==> src/rtl/rr_encoder_pkg.sv <==
// rr_encoder shared definitions.
// FSM state encoding and handshake counter width.
package rr_encoder_pkg;

   localparam logic [0:0] IDLE  = 1'b0;
   localparam logic [0:0] GRANT = 1'b1;

   localparam int CNT_W = 16;

endpackage

==> src/rtl/rr_encoder_pick.sv <==
// rr_encoder winner search.
// Round-robin from ptr, or fixed highest-index-wins.
module rr_encoder_pick
   import rr_encoder_pkg::*;
#(
   parameter int WIDTH = 8,
   parameter int RR    = 1,
   parameter int OUT_W = $clog2(WIDTH)
) (
   input  logic [WIDTH-1:0] req,
   input  logic [OUT_W-1:0] ptr,
   output logic [OUT_W-1:0] win,
   output logic             any
);

   int j;

   // Select the winning index; smallest offset from ptr wins in RR mode
   always_comb begin
      win = '0;
      any = |req;
      j   = 0;
      if (RR != 0) begin
         for (int i = WIDTH - 1; i >= 0; i--) begin
            j = int'(ptr) + i;
            if (j >= WIDTH) j = j - WIDTH;
            if (req[j]) win = OUT_W'(j);
         end
      end else begin
         for (int i = 0; i < WIDTH; i++) begin
            if (req[i]) win = OUT_W'(i);
         end
      end
   end

endmodule

==> src/rtl/rr_encoder.sv <==
// rr_encoder: registered request arbiter with valid/ready output.
// Optional handshake counter enabled by RR_ENCODER_CNT_EN.
module rr_encoder
   import rr_encoder_pkg::*;
#(
   parameter int WIDTH = 8,
   parameter int RR    = 1
) (
   input  logic                     clk,
   input  logic                     rst_n,
   input  logic [WIDTH-1:0]         req,
   input  logic                     ready,
   output logic [$clog2(WIDTH)-1:0] out,
   output logic                     valid
`ifdef RR_ENCODER_CNT_EN
   ,
   output logic [CNT_W-1:0]         grant_cnt
`endif
);

   localparam int OUT_W = $clog2(WIDTH);

   logic [0:0]       state;
   logic [OUT_W-1:0] ptr;
   logic [OUT_W-1:0] ptr_inc;
   logic [OUT_W-1:0] ptr_src;
   logic [OUT_W-1:0] win;
   logic             any;
   logic             hs;

   assign valid   = (state == GRANT);
   assign hs      = valid & ready;
   assign ptr_inc = (out == OUT_W'(WIDTH - 1)) ? '0
                                              : out + OUT_W'(1);
   // Back-to-back grants search from the post-handshake pointer
   assign ptr_src = hs ? ptr_inc : ptr;

   rr_encoder_pick #(
      .WIDTH (WIDTH),
      .RR    (RR),
      .OUT_W (OUT_W)
   ) u_pick (
      .req (req),
      .ptr (ptr_src),
      .win (win),
      .any (any)
   );

   // Grant FSM with pointer and winner registers
   always_ff @(posedge clk or negedge rst_n) begin
      if (!rst_n) begin
         state <= IDLE;
         out   <= '0;
         ptr   <= '0;
      end else begin
         unique case (state)
            IDLE: begin
               if (any) begin
                  out   <= win;
                  state <= GRANT;
               end
            end
            GRANT: begin
               if (ready) begin
                  if (RR != 0) ptr <= ptr_inc;
                  if (any) out <= win;
                  else     state <= IDLE;
               end
            end
            default: state <= IDLE;
         endcase
      end
   end

`ifdef RR_ENCODER_CNT_EN
   // Saturating count of accepted grants
   always_ff @(posedge clk or negedge rst_n) begin
      if (!rst_n) begin
         grant_cnt <= '0;
      end else if (hs && (grant_cnt != '1)) begin
         grant_cnt <= grant_cnt + CNT_W'(1);
      end
   end
`else
   // Handshake counter not present in this build
`endif

endmodule

==> config.mk <==
export PLATFORM = ihp-sg13g2
export DESIGN_NAME = rr_encoder
export DESIGN_NICKNAME = d
export VERILOG_FILES = /design/src/rtl/rr_encoder_pkg.sv /design/src/rtl/rr_encoder_pick.sv /design/src/rtl/rr_encoder.sv
export SDC_FILE = /design/constraint.sdc
export NUM_CORES = 1
export LEC_CHECK = 0
export ABC_CLOCK_PERIOD_IN_PS = 2210
export BUFFER_PORTS_ARGS = -buffer_cell sg13g2_buf_2
export CAP_MARGIN = 10
export CORE_AREA = 25 25 88 91
export CTS_CLUSTER_DIAMETER = 120
export DETAILED_ROUTE_END_ITERATION = 6
export DIE_AREA = 0 0 113 116
export PLACE_DENSITY = 0.73
export SLEW_MARGIN = 40
export SYNTH_ARGS = -nofsm -noshare
export SYNTH_HDL_FRONTEND = slang
export SYNTH_HIERARCHICAL = 1
export SYNTH_SLANG_ARGS = --single-unit
==> constraint.sdc <==
create_clock -name clk -period 2.21 [get_ports clk]
set_input_delay 0.221 -clock clk [delete_from_list [all_inputs] [get_ports clk]]
set_output_delay 0.221 -clock clk [all_outputs]
set_load 0.03 [all_outputs]
Word-level counts from Yosys, hierarchy flattened --
Index checks and enable logic that the tools add are counted.
Storage, ports and cells: flip-flop bits (word level) 7, input port bits 11, output and inout port bits 4, logic and storage cells 89
Cells by class: add/sub/neg operators 16, magnitude comparators 16, eq/ne operators 2, multiplexer cells 48, bitwise operators 2, reduce and logical (&&, ||, !) cells 2
Operator list (number):
- $lt A32 B5 Y1 const B | 8
- $mux W32 | 8
- $ge A32 B5 Y1 const B | 7
- $sub A32 B5 Y32 const B | 7
- $mux W3 | 12
- $bmux W1 S3 | 8
- $mux W1 | 18
- $add A3 B3 Y4 const B | 4
- $add A3 B2 Y4 const B | 2
- $reduce_or A8 Y1 | 1
- $pmux W3 S2 | 1
- $sub A3 B4 Y5 const B | 1
- $add A3 B1 Y4 const B | 1
- $ge A3 B4 Y1 const B | 1
- $add A3 B1 Y3 const B | 1
- $eq A3 B3 Y1 const B | 1
- $ne A2 B2 Y1 const B | 1
- $pmux W1 S2 | 1
- $reduce_and A2 Y1 | 1
- $and A1 B1 Y1 | 1
- $not A1 Y1 | 1

Depth between registers and ports, before layout --
Gate-level depths: netlist (run 1).
depth in word-level cells 20, mapped depth 13, gate-level depth less buffers 11

Hierarchy --
The synthesis (run 1) kept the hierarchy.
By module, submodules not included:
- rr_encoder_pick | instances 1, cells an instance 93, area an instance 1221.1 um2, sequential area each 0.0 um2
- rr_encoder | instances 1, cells an instance 23, area an instance 524.4 um2, sequential area each 342.9 um2

Worst setup path after synthesis (run 1) --
Ideal clock, no wire load.
path type register to register, start register state (netlist: valid), end register out[1], library setup time 123 ps, data arrival time 1804 ps, data required time 2087 ps, path slack 283 ps, stages on the path, launching flop included 12, path buffers 1, period minus slack after synthesis 1927 ps, cells stage by stage dfrbpq_1 nand2_1 o21ai_1 buf_8 mux4_1 nor2b_1 a21oi_1 nand2b_1 and3_1 a21oi_1 o21ai_1 mux2_1
Between the ends: cells in the longest elaborated chain, start to end 19, elaborated cells on any way between the ends 70, classes of those cells add/sub (15); order compare (8); eq/ne (1); mux (44); bitwise (2)
RTL lines:
- start: declaration | line rr_encoder.sv:23 | logic [0:0] state;
- start signal: assignment | line rr_encoder.sv:52 | state <= IDLE;
- start signal: assignment | line rr_encoder.sv:60 | state <= GRANT;
- start signal: assignment | line rr_encoder.sv:67 | else state <= IDLE;
- $and A1 B1 Y1 * | line rr_encoder.sv:32 | assign hs = valid & ready;
- $mux W3 * | line rr_encoder.sv:36 | assign ptr_src = hs ? ptr_inc : ptr;
- via ptr_src[0] | line rr_encoder.sv:26 | logic [OUT_W-1:0] ptr_src;
- $add A3 B3 Y4 | line rr_encoder_pick.sv:25 | j = int'(ptr) + i;
- $sub A32 B5 Y32 or $ge A32 B5 Y1 (tied branches) | line rr_encoder_pick.sv:26 | if (j >= WIDTH) j = j - WIDTH;
- $mux W32 | line rr_encoder_pick.sv:26
- $bmux W1 S3 | line rr_encoder_pick.sv:27 | if (req[j]) win = OUT_W'(j);
- $mux W1 (implied by the code) (2 in a row) | line rr_encoder_pick.sv:27
- $mux W3 (7 in a row) | line rr_encoder_pick.sv:27
- $mux W3 * | line rr_encoder_pick.sv:27
- via win[1] | line rr_encoder.sv:27 | logic [OUT_W-1:0] win;
- $mux W3 * | line rr_encoder.sv:58, rr_encoder.sv:66
- $mux W3 | line rr_encoder.sv:64 | if (ready) begin
- $pmux W3 S2 * | line rr_encoder.sv:56 | unique case (state)
- end signal: assignment | line rr_encoder.sv:59 | out <= win;
- end signal: assignment | line rr_encoder.sv:66 | if (any) out <= win;
- end: declaration | line rr_encoder.sv:13 | output logic [$clog2(WIDTH)-1:0] out,
The timed path passes the listed nets; every way through them passes the cells marked *. The select of a mux whose other input is x is not followed. A chain may end at the register's enable or synchronous reset.

Worst setup path in the final report (run 1) --
start register out[0], end register out[0]
Between the ends: cells in the longest elaborated chain, start to end 20, elaborated cells on any way between the ends 70, classes of those cells add/sub (16); order compare (8); eq/ne (1); mux (45)
RTL lines:
- $add A3 B1 Y3 or $eq A3 B3 Y1 (tied branches) | line rr_encoder.sv:34, rr_encoder.sv:33
- $mux W3 * | line rr_encoder.sv:33 | assign ptr_inc = (out == OUT_W'(WIDTH - 1)) ? '0
- $mux W3 * | line rr_encoder.sv:36
- via ptr_src[2] | line rr_encoder.sv:26
- $add A3 B3 Y4 | line rr_encoder_pick.sv:25
- $sub A32 B5 Y32 or $ge A32 B5 Y1 (tied branches) | line rr_encoder_pick.sv:26
- $mux W32 | line rr_encoder_pick.sv:26
- $bmux W1 S3 | line rr_encoder_pick.sv:27
- $mux W1 (implied by the code) (2 in a row) | line rr_encoder_pick.sv:27
- $mux W3 (7 in a row) | line rr_encoder_pick.sv:27
- $mux W3 * | line rr_encoder_pick.sv:27
- via win[0] | line rr_encoder.sv:27
- $mux W3 * | line rr_encoder.sv:58, rr_encoder.sv:66
- $mux W3 | line rr_encoder.sv:64
- $pmux W3 S2 * | line rr_encoder.sv:56
Marks and branches as above.

==> results.sh, run 1 <==
export IMPL_wirelength_microns=3470
export IMPL_ys_ff_latch=7
export IMPL_die_width_microns=113
export IMPL_cts_setup_buffers=0
export IMPL_cts_buffer_depth=2
export IMPL_synth_area_sq_mm=0.00175
export IMPL_gp_congestion=0.546
export IMPL_antenna_found_initial=0
export IMPL_holdCritPathClass="in -> async"
export IMPL_grt_use_total=0.0381
export IMPL_relSlewSlack=0.902
export IMPL_synth_area_top_cells="dfrbpq_1 (20%), mux4_1 (17%), mux2_1 (9.4%), nand2_1 (5.8%), a21oi_1 (5.7%)"
export IMPL_critPathArrivalTime_ps=1990
export IMPL_antenna_cells=0
export IMPL_path_class="reg -> reg"
export IMPL_place_inst=137
export IMPL_required_ps=2260
export IMPL_finalInstanceArea_sq_mm=0.00191
export IMPL_dpl_cell_area_sq_mm=0.00187
export IMPL_yosysMostFrequentCell="nand2_1"
export IMPL_period_minus_slack_ps=1950
export IMPL_numCtsBuffers=3
export IMPL_dr_total_vias=942
export IMPL_rsz0062_at_grt="no"
export IMPL_grt_overflow_total=0
export IMPL_max_stage_delay_ps=250
export IMPL_start_util=0.435
export IMPL_synth_top_cell_by_area="dfrbpq_1"
export IMPL_fp_dieH_microns=116
export IMPL_path_delay_family="simple AND/OR/NAND/NOR gates"
export IMPL_cts_repair_resize_count=0
export IMPL_routedLengthmetal2_microns=1870
export IMPL_drv_fanout=0
export IMPL_hold_violations=0
export IMPL_tritoncts="built"
export IMPL_synth_main_ff_cell="dfrbpq_1"
export IMPL_fin_cells=141
export IMPL_worst_path_max_delay_cell="dfrbpq_1"
export IMPL_drt_pass1_iterations=4
export IMPL_path_max_fanout=5
export IMPL_wl_per_cell_microns=24.6
export IMPL_coreArea_sq_mm=0.00401
export IMPL_clockRootBuffer="buf_2"
export IMPL_wl_metal4_microns=110
export IMPL_cp_cell_sequence="nand2_1 > xor2_1 > o21ai_1 > buf_1 > buf_1 > mux2_1 > nor3_1 > nor2_1 > nand2_1 > a21o_1 > nand4_1 > and4_1 > mux2_1"
export IMPL_grt_pass1_wl_microns=5700
export IMPL_areaGrowthSynthToFinish_pct=9.15
export IMPL_clock_fmax_mhz=514
export IMPL_rows=17
export IMPL_num_io_pins=15
export IMPL_tns_ps=0
export IMPL_clock_skew_ps=4.85
export IMPL_synth_common_cells="nand2_1 (14), a21oi_1 (11), o21ai_1 (11), mux2_1 (9), mux4_1 (8)"
export IMPL_synth_top_area_frac=0.196
export IMPL_drtIter0Drc=86
export IMPL_n_fill_cell=255
export IMPL_io_buffers=14
export IMPL_grt_max_degree=9
export IMPL_status="finished clean"
export IMPL_yosysWarningCount=4
export IMPL_synth_cell_types=31
export IMPL_end_kind="register"
export IMPL_syn_nets=127
export IMPL_drive_gt1_frac=0.163
export IMPL_synthCells=116
export IMPL_tightest_slew_ps=245
export IMPL_nets=153
export IMPL_drc=0
export IMPL_clkTransAtPathRegs_ps=50
export IMPL_routed_wl_metal3_microns=1490
export IMPL_vias_per_cell=6.68
export IMPL_critical_path_buf_inv_count=2
export IMPL_dieArea_sq_mm=0.0131
export IMPL_drtAntennaViolNets=0
export IMPL_drv_cap=0
export IMPL_synth_seq_area_share=0.196
export IMPL_clk_latency_ps=160
export IMPL_startpoint_type="register"
export IMPL_fin_crit_sh=0.880
export IMPL_holdBufCountCts=0
export IMPL_syn_area_per_cell_sq_um=15.0
export IMPL_slew_violations=0
export IMPL_grt_pass1_vias=928
export IMPL_setup_viol=0
export IMPL_hpwl_microns=2860
export IMPL_cts_max_level=1
export IMPL_clkSinkCount=7
export IMPL_taps=0
## sequential cells by signal, indices dropped and copies added (netlist names)
| register | flops |
|---|---|
| ptr | 3 |
| out | 3 |
| valid | 1 |
## kinds of logic after synthesis
logic type | count (synthesis) | share of synthesized area
AND/OR/NAND/NOR | 50 | 0.258
AO/OA/AOI/OAI | 28 | 0.161
multiplexers | 17 | 0.268
buffers and inverters | 8 | 0.0665
flip-flops | 7 | 0.196
XOR/XNOR | 6 | 0.0499
## per-stage QoR
stage / hold slack (ps) / setup WS (ps) / utilization
after CTS: 290 / 234 / 0.474
after global placement: 307 / 210 / 0.466
after floorplan: 318 / 283 / -
after detailed placement: 317 / 191 / 0.466
final: 296 / 265 / 0.475
after global routing: 300 / 52.9 / 0.475
## cell usage in the layout, fill, tap and decap left out, drive strengths merged
master and count:
or2 2, a21oi 11, and4 2, dfrbpq 7
a22oi 1, nor3 3, nor2b 3, nand2 16
and2 4, a221oi 4, xnor2 3, inv 4
o21ai 11, nand3 3, nand4 1, xor2 3
nor2 6, a21o 1, and3 1, mux4 8
nand2b 6, or3 1, mux2 9, nor4 2
buf 29
## path summary, 6_finish.rpt
| path | cells past startpoint | to | slack [ps] | start |
|---|---|---|---|---|
| setup reg to reg | 13 | out[0] | 260 | out[0] |
| max in group asynchronous | 1 | out[2] | 1880 | rst_n |
| hold / removal | 1 | valid | 300 | rst_n |
| setup / recovery | 13 | out[0] | 260 | out[0] |
| hold reg to reg | 2 | valid | 340 | valid |
| min in group clk | 3 | valid | 300 | ready |
## layout make-up
class / count / area, sq um / area share
flip-flops and latches: 7 / 343 / 0.180
repair buffers: 26 / 223 / 0.117
multi-input cells: 101 / 1290 / 0.677
clock inverters: 1 / 5.44 / 0.00286
clock buffers: 3 / 27.2 / 0.0143
inverters: 3 / 16.3 / 0.00857
## metal layers
metal,global-route usage,part of all wire,vias to the layer above
Metal5,0,0,-
Metal1,-,-,497
Metal4,0,0.032,0
Metal3,0.0563,0.43,25
Metal2,0.101,0.54,420
Power of run 1 is not shown: default switching activity piles up to over one toggle a cycle in this logic, so the estimate is an artifact.
==> run 2: changes to the inputs <==
- CELL_PAD_IN_SITES_DETAIL_PLACEMENT: unset -> 2
- CELL_PAD_IN_SITES_GLOBAL_PLACEMENT: unset -> 2
- CORE_AREA: 25 25 88 91 -> unset
- CORE_MARGIN: unset -> 25
- CORE_UTILIZATION: unset -> 38
- DIE_AREA: 0 0 113 116 -> unset
- PLACE_DENSITY: 0.73 -> 0.89
==> run 2 against run 1 <==
  * Sequential share of layout area down 0.32 points
  * Cell area increased by 1.8%
  * First-iteration DRC count up 14%
  * Sequential cell count unchanged
  * Non-clock buffer count up 4
  * Worst setup slack worse by 50 ps
==> results.sh, run 2 (synthesis gave the netlist of run 1 again) <==
export IMPL_finalInstanceArea_sq_mm=0.00194
export IMPL_vias_per_cell=6.77
export IMPL_rsz0062_at_grt="no"
export IMPL_dr_total_vias=982
export IMPL_hpwl_microns=3440
export IMPL_worst_path_max_delay_cell="dfrbpq_1"
export IMPL_drv_cap=0
export IMPL_slew_violations=0
export IMPL_io_buffers=14
export IMPL_tightest_slew_ps=271
export IMPL_period_minus_slack_ps=2000
export IMPL_dp_slack_ps=148
export IMPL_taps=0
export IMPL_clockRootBuffer="buf_2"
export IMPL_path_class="reg -> reg"
export IMPL_dpl_cell_area_sq_mm=0.00188
export IMPL_rows=17
export IMPL_path_max_fanout=8
export IMPL_drt_pass1_iterations=4
export IMPL_clkSinkCount=7
export IMPL_coreArea_sq_mm=0.00432
export IMPL_hold_violations=0
export IMPL_setup_slack_ps=215
export IMPL_drtAntennaViolNets=0
export IMPL_cts_max_level=1
export IMPL_tritoncts="built"
export IMPL_cts_buffer_depth=2
export IMPL_required_ps=2240
export IMPL_hp_start="ready"
export IMPL_dieArea_sq_mm=0.0139
export IMPL_path_delay_family="compound AO/OA/AOI/OAI gates"
export IMPL_drtIter0Drc=98
export IMPL_status="finished clean"
export IMPL_final_common_cell="buf_2"
export IMPL_cp_cell_sequence="nand2_1 > o21ai_1 > buf_1 > buf_1 > mux4_1 > nor2b_1 > a21oi_1 > or2_1 > a221oi_1 > a221oi_1 > o21ai_1 > mux2_1"
export IMPL_nets=157
export IMPL_critical_path_buf_inv_count=2
export IMPL_r2r_cells=12
export IMPL_clock_fmax_mhz=501
export IMPL_clk_latency_ps=150
export IMPL_grt_max_degree=9
export IMPL_r2r_start="valid"
export IMPL_start_util=0.404
export IMPL_end_kind="register"
export IMPL_holdBufCountCts=0
export IMPL_tns_ps=0
export IMPL_cp_startpoint="valid"
export IMPL_num_io_pins=15
export IMPL_holdPathStages=3
export IMPL_holdCritPathClass="in -> reg"
export IMPL_grt_use_total=0.0413
export IMPL_worst_path_stages=12
export IMPL_numCtsBuffers=3
export IMPL_wirelength_microns=4230
export IMPL_fp_dieH_microns=118
export IMPL_grt_pass1_wl_microns=6670
export IMPL_drc=0
export IMPL_relSlewSlack=0.892
export IMPL_max_stage_delay_ps=210
export IMPL_startpoint_type="register"
export IMPL_die_width_microns=118
export IMPL_gp_congestion=0.543
export IMPL_drive_gt1_frac=0.152
export IMPL_setup_viol=0
export IMPL_grt_overflow_total=0
export IMPL_antenna_found_initial=0
export IMPL_clkTransAtPathRegs_ps=40
export IMPL_layout_common_cells="buf_2 (18), nand2_1 (14), buf_1 (14)"
export IMPL_drv_fanout=0
export IMPL_wl_per_cell_microns=29.2
export IMPL_grt_pass1_vias=1037
export IMPL_areaGrowthSynthToFinish_pct=11.1
export IMPL_fin_crit_sh=0.903
export IMPL_clock_skew_ps=2.88
export IMPL_n_fill_cell=303
export IMPL_critPathArrivalTime_ps=2030
export IMPL_antenna_cells=0
## run 2: final cells by class
class | instances | area (sq um) | share of cell area
inverter | 3 | 16.3 | 0.00842
sequential | 7 | 343 | 0.177
clock inverter | 1 | 5.44 | 0.00281
multi-input combinational | 101 | 1290 | 0.663
timing repair buffer | 30 | 261 | 0.135
clock buffer | 3 | 27.2 | 0.0140
## run 2: worst paths after layout
check	to	slack, ps
min in group asynchronous	ptr[2]	310
max in group asynchronous	out[0]	1870
setup / recovery	out[1]	210
hold / removal	valid	300
hold reg to reg	valid	330
setup reg to reg	out[1]	210
## run 2: routing by layer
layer | global-route usage | wire length, microns | vias up
Metal5 | 0 | 0 | -
Metal4 | 0 | 16 | 0
Metal3 | 0.0607 | 1810 | 4
Metal2 | 0.110 | 2410 | 477
Metal1 | - | - | 501
## run 2: through the flow
| step | hold slack (ps) | std cells | util |
|---|---|---|---|
| 4_1_cts | 297 | 141 | 0.442 |
| 2_1_floorplan | 318 | 116 | - |
| 3_5_place_dp | 315 | 137 | 0.434 |
| 6_report | 296 | 145 | 0.449 |
| 3_3_place_gp | 309 | 137 | 0.434 |
| 5_1_grt | 312 | 145 | 0.449 |
## run 2: tightest hold or removal path, cell delays in order
cell and delay (ps):
buf_2 60, nand2b_2 90, nand2b_1 50
## run 2: what timing repair did
action / 4_1_cts / 5_1_grt
setup endpoints to repair: 0 / 3
setup buffers: 0 / 4
resized for setup: 0 / 0
endpoints found under the hold margin: 0 / 0
Power of run 2 is left out for the same reason.
==> run 3: changes to the inputs <==
- ABC_AREA: unset -> 1
- CORE_UTILIZATION: 38 -> 34
- PLACE_DENSITY: 0.89 -> 0.9
==> run 3 against run 2 <==
  * Utilization down 6.1 points
  * Worst hold slack better by 4.9 ps
  * Area after synthesis up 3.0%
  * Non-clock buffer count down 11
  * Critical path type unchanged
  * Critical endpoint unchanged
  * Highest routed layer unchanged
==> results.sh, run 3 <==
export IMPL_place_inst=187
export IMPL_tritoncts="built"
export IMPL_r2r_start="valid"
export IMPL_grt_max_degree=9
export IMPL_cts_max_level=1
export IMPL_synthCells=171
export IMPL_grt_pass1_wl_microns=7150
export IMPL_antenna_found_initial=0
export IMPL_num_io_pins=15
export IMPL_status="finished clean"
export IMPL_vias_per_cell=5.61
export IMPL_ys_ff_latch=7
export IMPL_routed_wl_metal3_microns=1730
export IMPL_clockRootBuffer="buf_4"
export IMPL_holdCritPathClass="in -> reg"
export IMPL_hp_start="ready"
export IMPL_numCtsBuffers=3
export IMPL_syn_nets=182
export IMPL_r2r_end="out[1]"
export IMPL_drv_fanout=0
export IMPL_clk_latency_ps=160
export IMPL_wl_metal4_microns=13
export IMPL_grt_use_total=0.0388
export IMPL_worst_path_max_delay_cell="dfrbpq_1"
export IMPL_syn_area_per_cell_sq_um=10.5
export IMPL_dr_total_vias=1071
export IMPL_wl_per_cell_microns=22.0
export IMPL_cp_cell_sequence="nand2_2 > inv_2 > nor2_1 > a21oi_1 > buf_2 > buf_1 > nand3_1 > nand3_1 > nand2_1 > nor2_1 > nand2_1 > nand2_1 > nand2_1 > nand2_1 > nand2_1 > nand2_1 > nand2_1 > nand2_1 > nand2_1 > o21ai_1"
export IMPL_rrSetupSlack_ps=280
export IMPL_cts_buffer_depth=2
export IMPL_synth_top_area_frac=0.246
export IMPL_coreArea_sq_mm=0.00490
export IMPL_path_class="reg -> reg"
export IMPL_relSlewSlack=0.876
export IMPL_wirelength_microns=4210
export IMPL_drtAntennaViolNets=0
export IMPL_taps=0
export IMPL_synth_area_top_cells="nand2_1 (25%), dfrbpq_1 (19%), nand3_1 (11%), nor2_1 (5.2%), buf_16 (5.0%)"
export IMPL_synth_area_sq_mm=0.00180
export IMPL_slew_violations=0
export IMPL_setup_viol=0
export IMPL_synth_seq_area_share=0.191
export IMPL_path_max_fanout=7
export IMPL_cts_setup_buffers=0
export IMPL_fin_cells=191
export IMPL_hpwl_microns=3690
export IMPL_max_stage_delay_ps=230
export IMPL_clkSinkCount=7
export IMPL_drc=0
export IMPL_gp_congestion=0.473
export IMPL_r2r_cells=20
export IMPL_die_width_microns=123
export IMPL_routedLengthmetal2_microns=2470
export IMPL_clock_skew_ps=1.73
export IMPL_critPathArrivalTime_ps=1950
export IMPL_layout_common_cells="nand2_1 (61), nand3_1 (21), inv_1 (17), buf_2 (17), nor2_1 (13)"
export IMPL_fp_dieH_microns=123
export IMPL_io_buffers=14
export IMPL_rsz0062_at_grt="no"
export IMPL_required_ps=2240
export IMPL_fin_crit_sh=0.871
export IMPL_rows=18
export IMPL_dieArea_sq_mm=0.0151
export IMPL_grt_overflow_total=0
export IMPL_drt_pass1_iterations=4
export IMPL_hold_violations=0
export IMPL_tightest_slew_ps=310
export IMPL_clock_fmax_mhz=519
export IMPL_critical_path_buf_inv_count=3
export IMPL_holdPathStages=3
export IMPL_drive_gt1_frac=0.194
export IMPL_grt_pass1_vias=1170
export IMPL_holdBufCountCts=0
export IMPL_yosysWarningCount=4
export IMPL_areaGrowthSynthToFinish_pct=5.75
export IMPL_drv_cap=0
export IMPL_yosysMostFrequentCell="nand2_1"
export IMPL_drtIter0Drc=40
export IMPL_worst_path_stages=20
export IMPL_final_common_cell="nand2_1"
export IMPL_hold_path_end="valid"
export IMPL_end_kind="register"
export IMPL_tns_ps=0
export IMPL_synth_cell_types=22
export IMPL_antenna_cells=0
export IMPL_cp_common_cell="nand2_1"
export IMPL_nets=203
export IMPL_path_delay_family="simple AND/OR/NAND/NOR gates"
export IMPL_period_minus_slack_ps=1930
export IMPL_synth_common_cells="nand2_1 (61), nand3_1 (21), inv_1 (16), nor2_1 (13), o21ai_1 (9)"
export IMPL_clkTransAtPathRegs_ps=30
export IMPL_start_util=0.367
export IMPL_synth_main_ff_cell="dfrbpq_1"
export IMPL_synth_top_cell_by_area="nand2_1"
export IMPL_startpoint_type="register"
## run 3: cell count changes after synthesis, sizes merged, moves of 3 or more
| cell | previous run | this run |
|---|---|---|
| nand2 | 16 | 65 |
| inv | 3 | 23 |
| nand3 | 3 | 21 |
| nor2 | 6 | 17 |
| mux2 | 9 | 0 |
| mux4 | 8 | 0 |
| nand2b | 6 | 0 |
| a221oi | 4 | 0 |
| and2 | 4 | 0 |
| a21oi | 11 | 8 |
| xnor2 | 3 | 6 |
## run 3: layout make-up
class / count / area [sq um]
multi-input combinational: 138 / 1200
clock inverter: 1 / 5.44
timing repair buffer: 19 / 169
sequential: 7 / 343
fill: 397 / 3000
inverter: 23 / 142
clock buffer: 3 / 43.5
## run 3: what timing repair did
action,4_1_cts,5_1_grt
gates resized for setup,0,2
setup endpoints to repair,0,1
hold endpoints to repair,0,0
## run 3: worst max-delay path by stage
stage,startpoint,to,slack [ps]
floorplan,valid,out[1],500
global placement,ready,out[1],250
detailed placement,ready,out[1],160
CTS,valid,out[1],210
global route,valid,out[1],10
finish,valid,out[1],280
## run 3: worst min-delay path, stage by stage
cell and delay [ps]:
buf_2 70, inv_4 30, a21o_1 100
## run 3: per-layer routing
metal   vias to the layer above  track usage  part of all wire
Metal1                      583            -                 -
Metal4                        0            0            0.0031
Metal3                        2       0.0557              0.41
Metal5                        -            0                 0
Metal2                      486        0.105              0.59
## run 3: cells by family after synthesis
logic type / count (synthesis) / share of synthesized area
DFF: 7 / 0.191
xor gates and xnor gates: 7 / 0.0565
and+or+nand+nor: 112 / 0.508
AOI/OAI and AO/OA: 19 / 0.103
buffers and inverters: 26 / 0.142
## run 3: per-stage QoR
stage | hold slack (ps) | utilization | cell area, sq um | worst slack (ps)
global placement | 318 | 0.377 | 1850 | 252
floorplan | 318 | - | 1800 | 495
CTS | 299 | 0.387 | 1900 | 210
global route | 307 | 0.388 | 1900 | 13.7
detailed placement | 323 | 0.377 | 1850 | 161
finish | 300 | 0.388 | 1900 | 284
Power of run 3 is left out for the same reason.
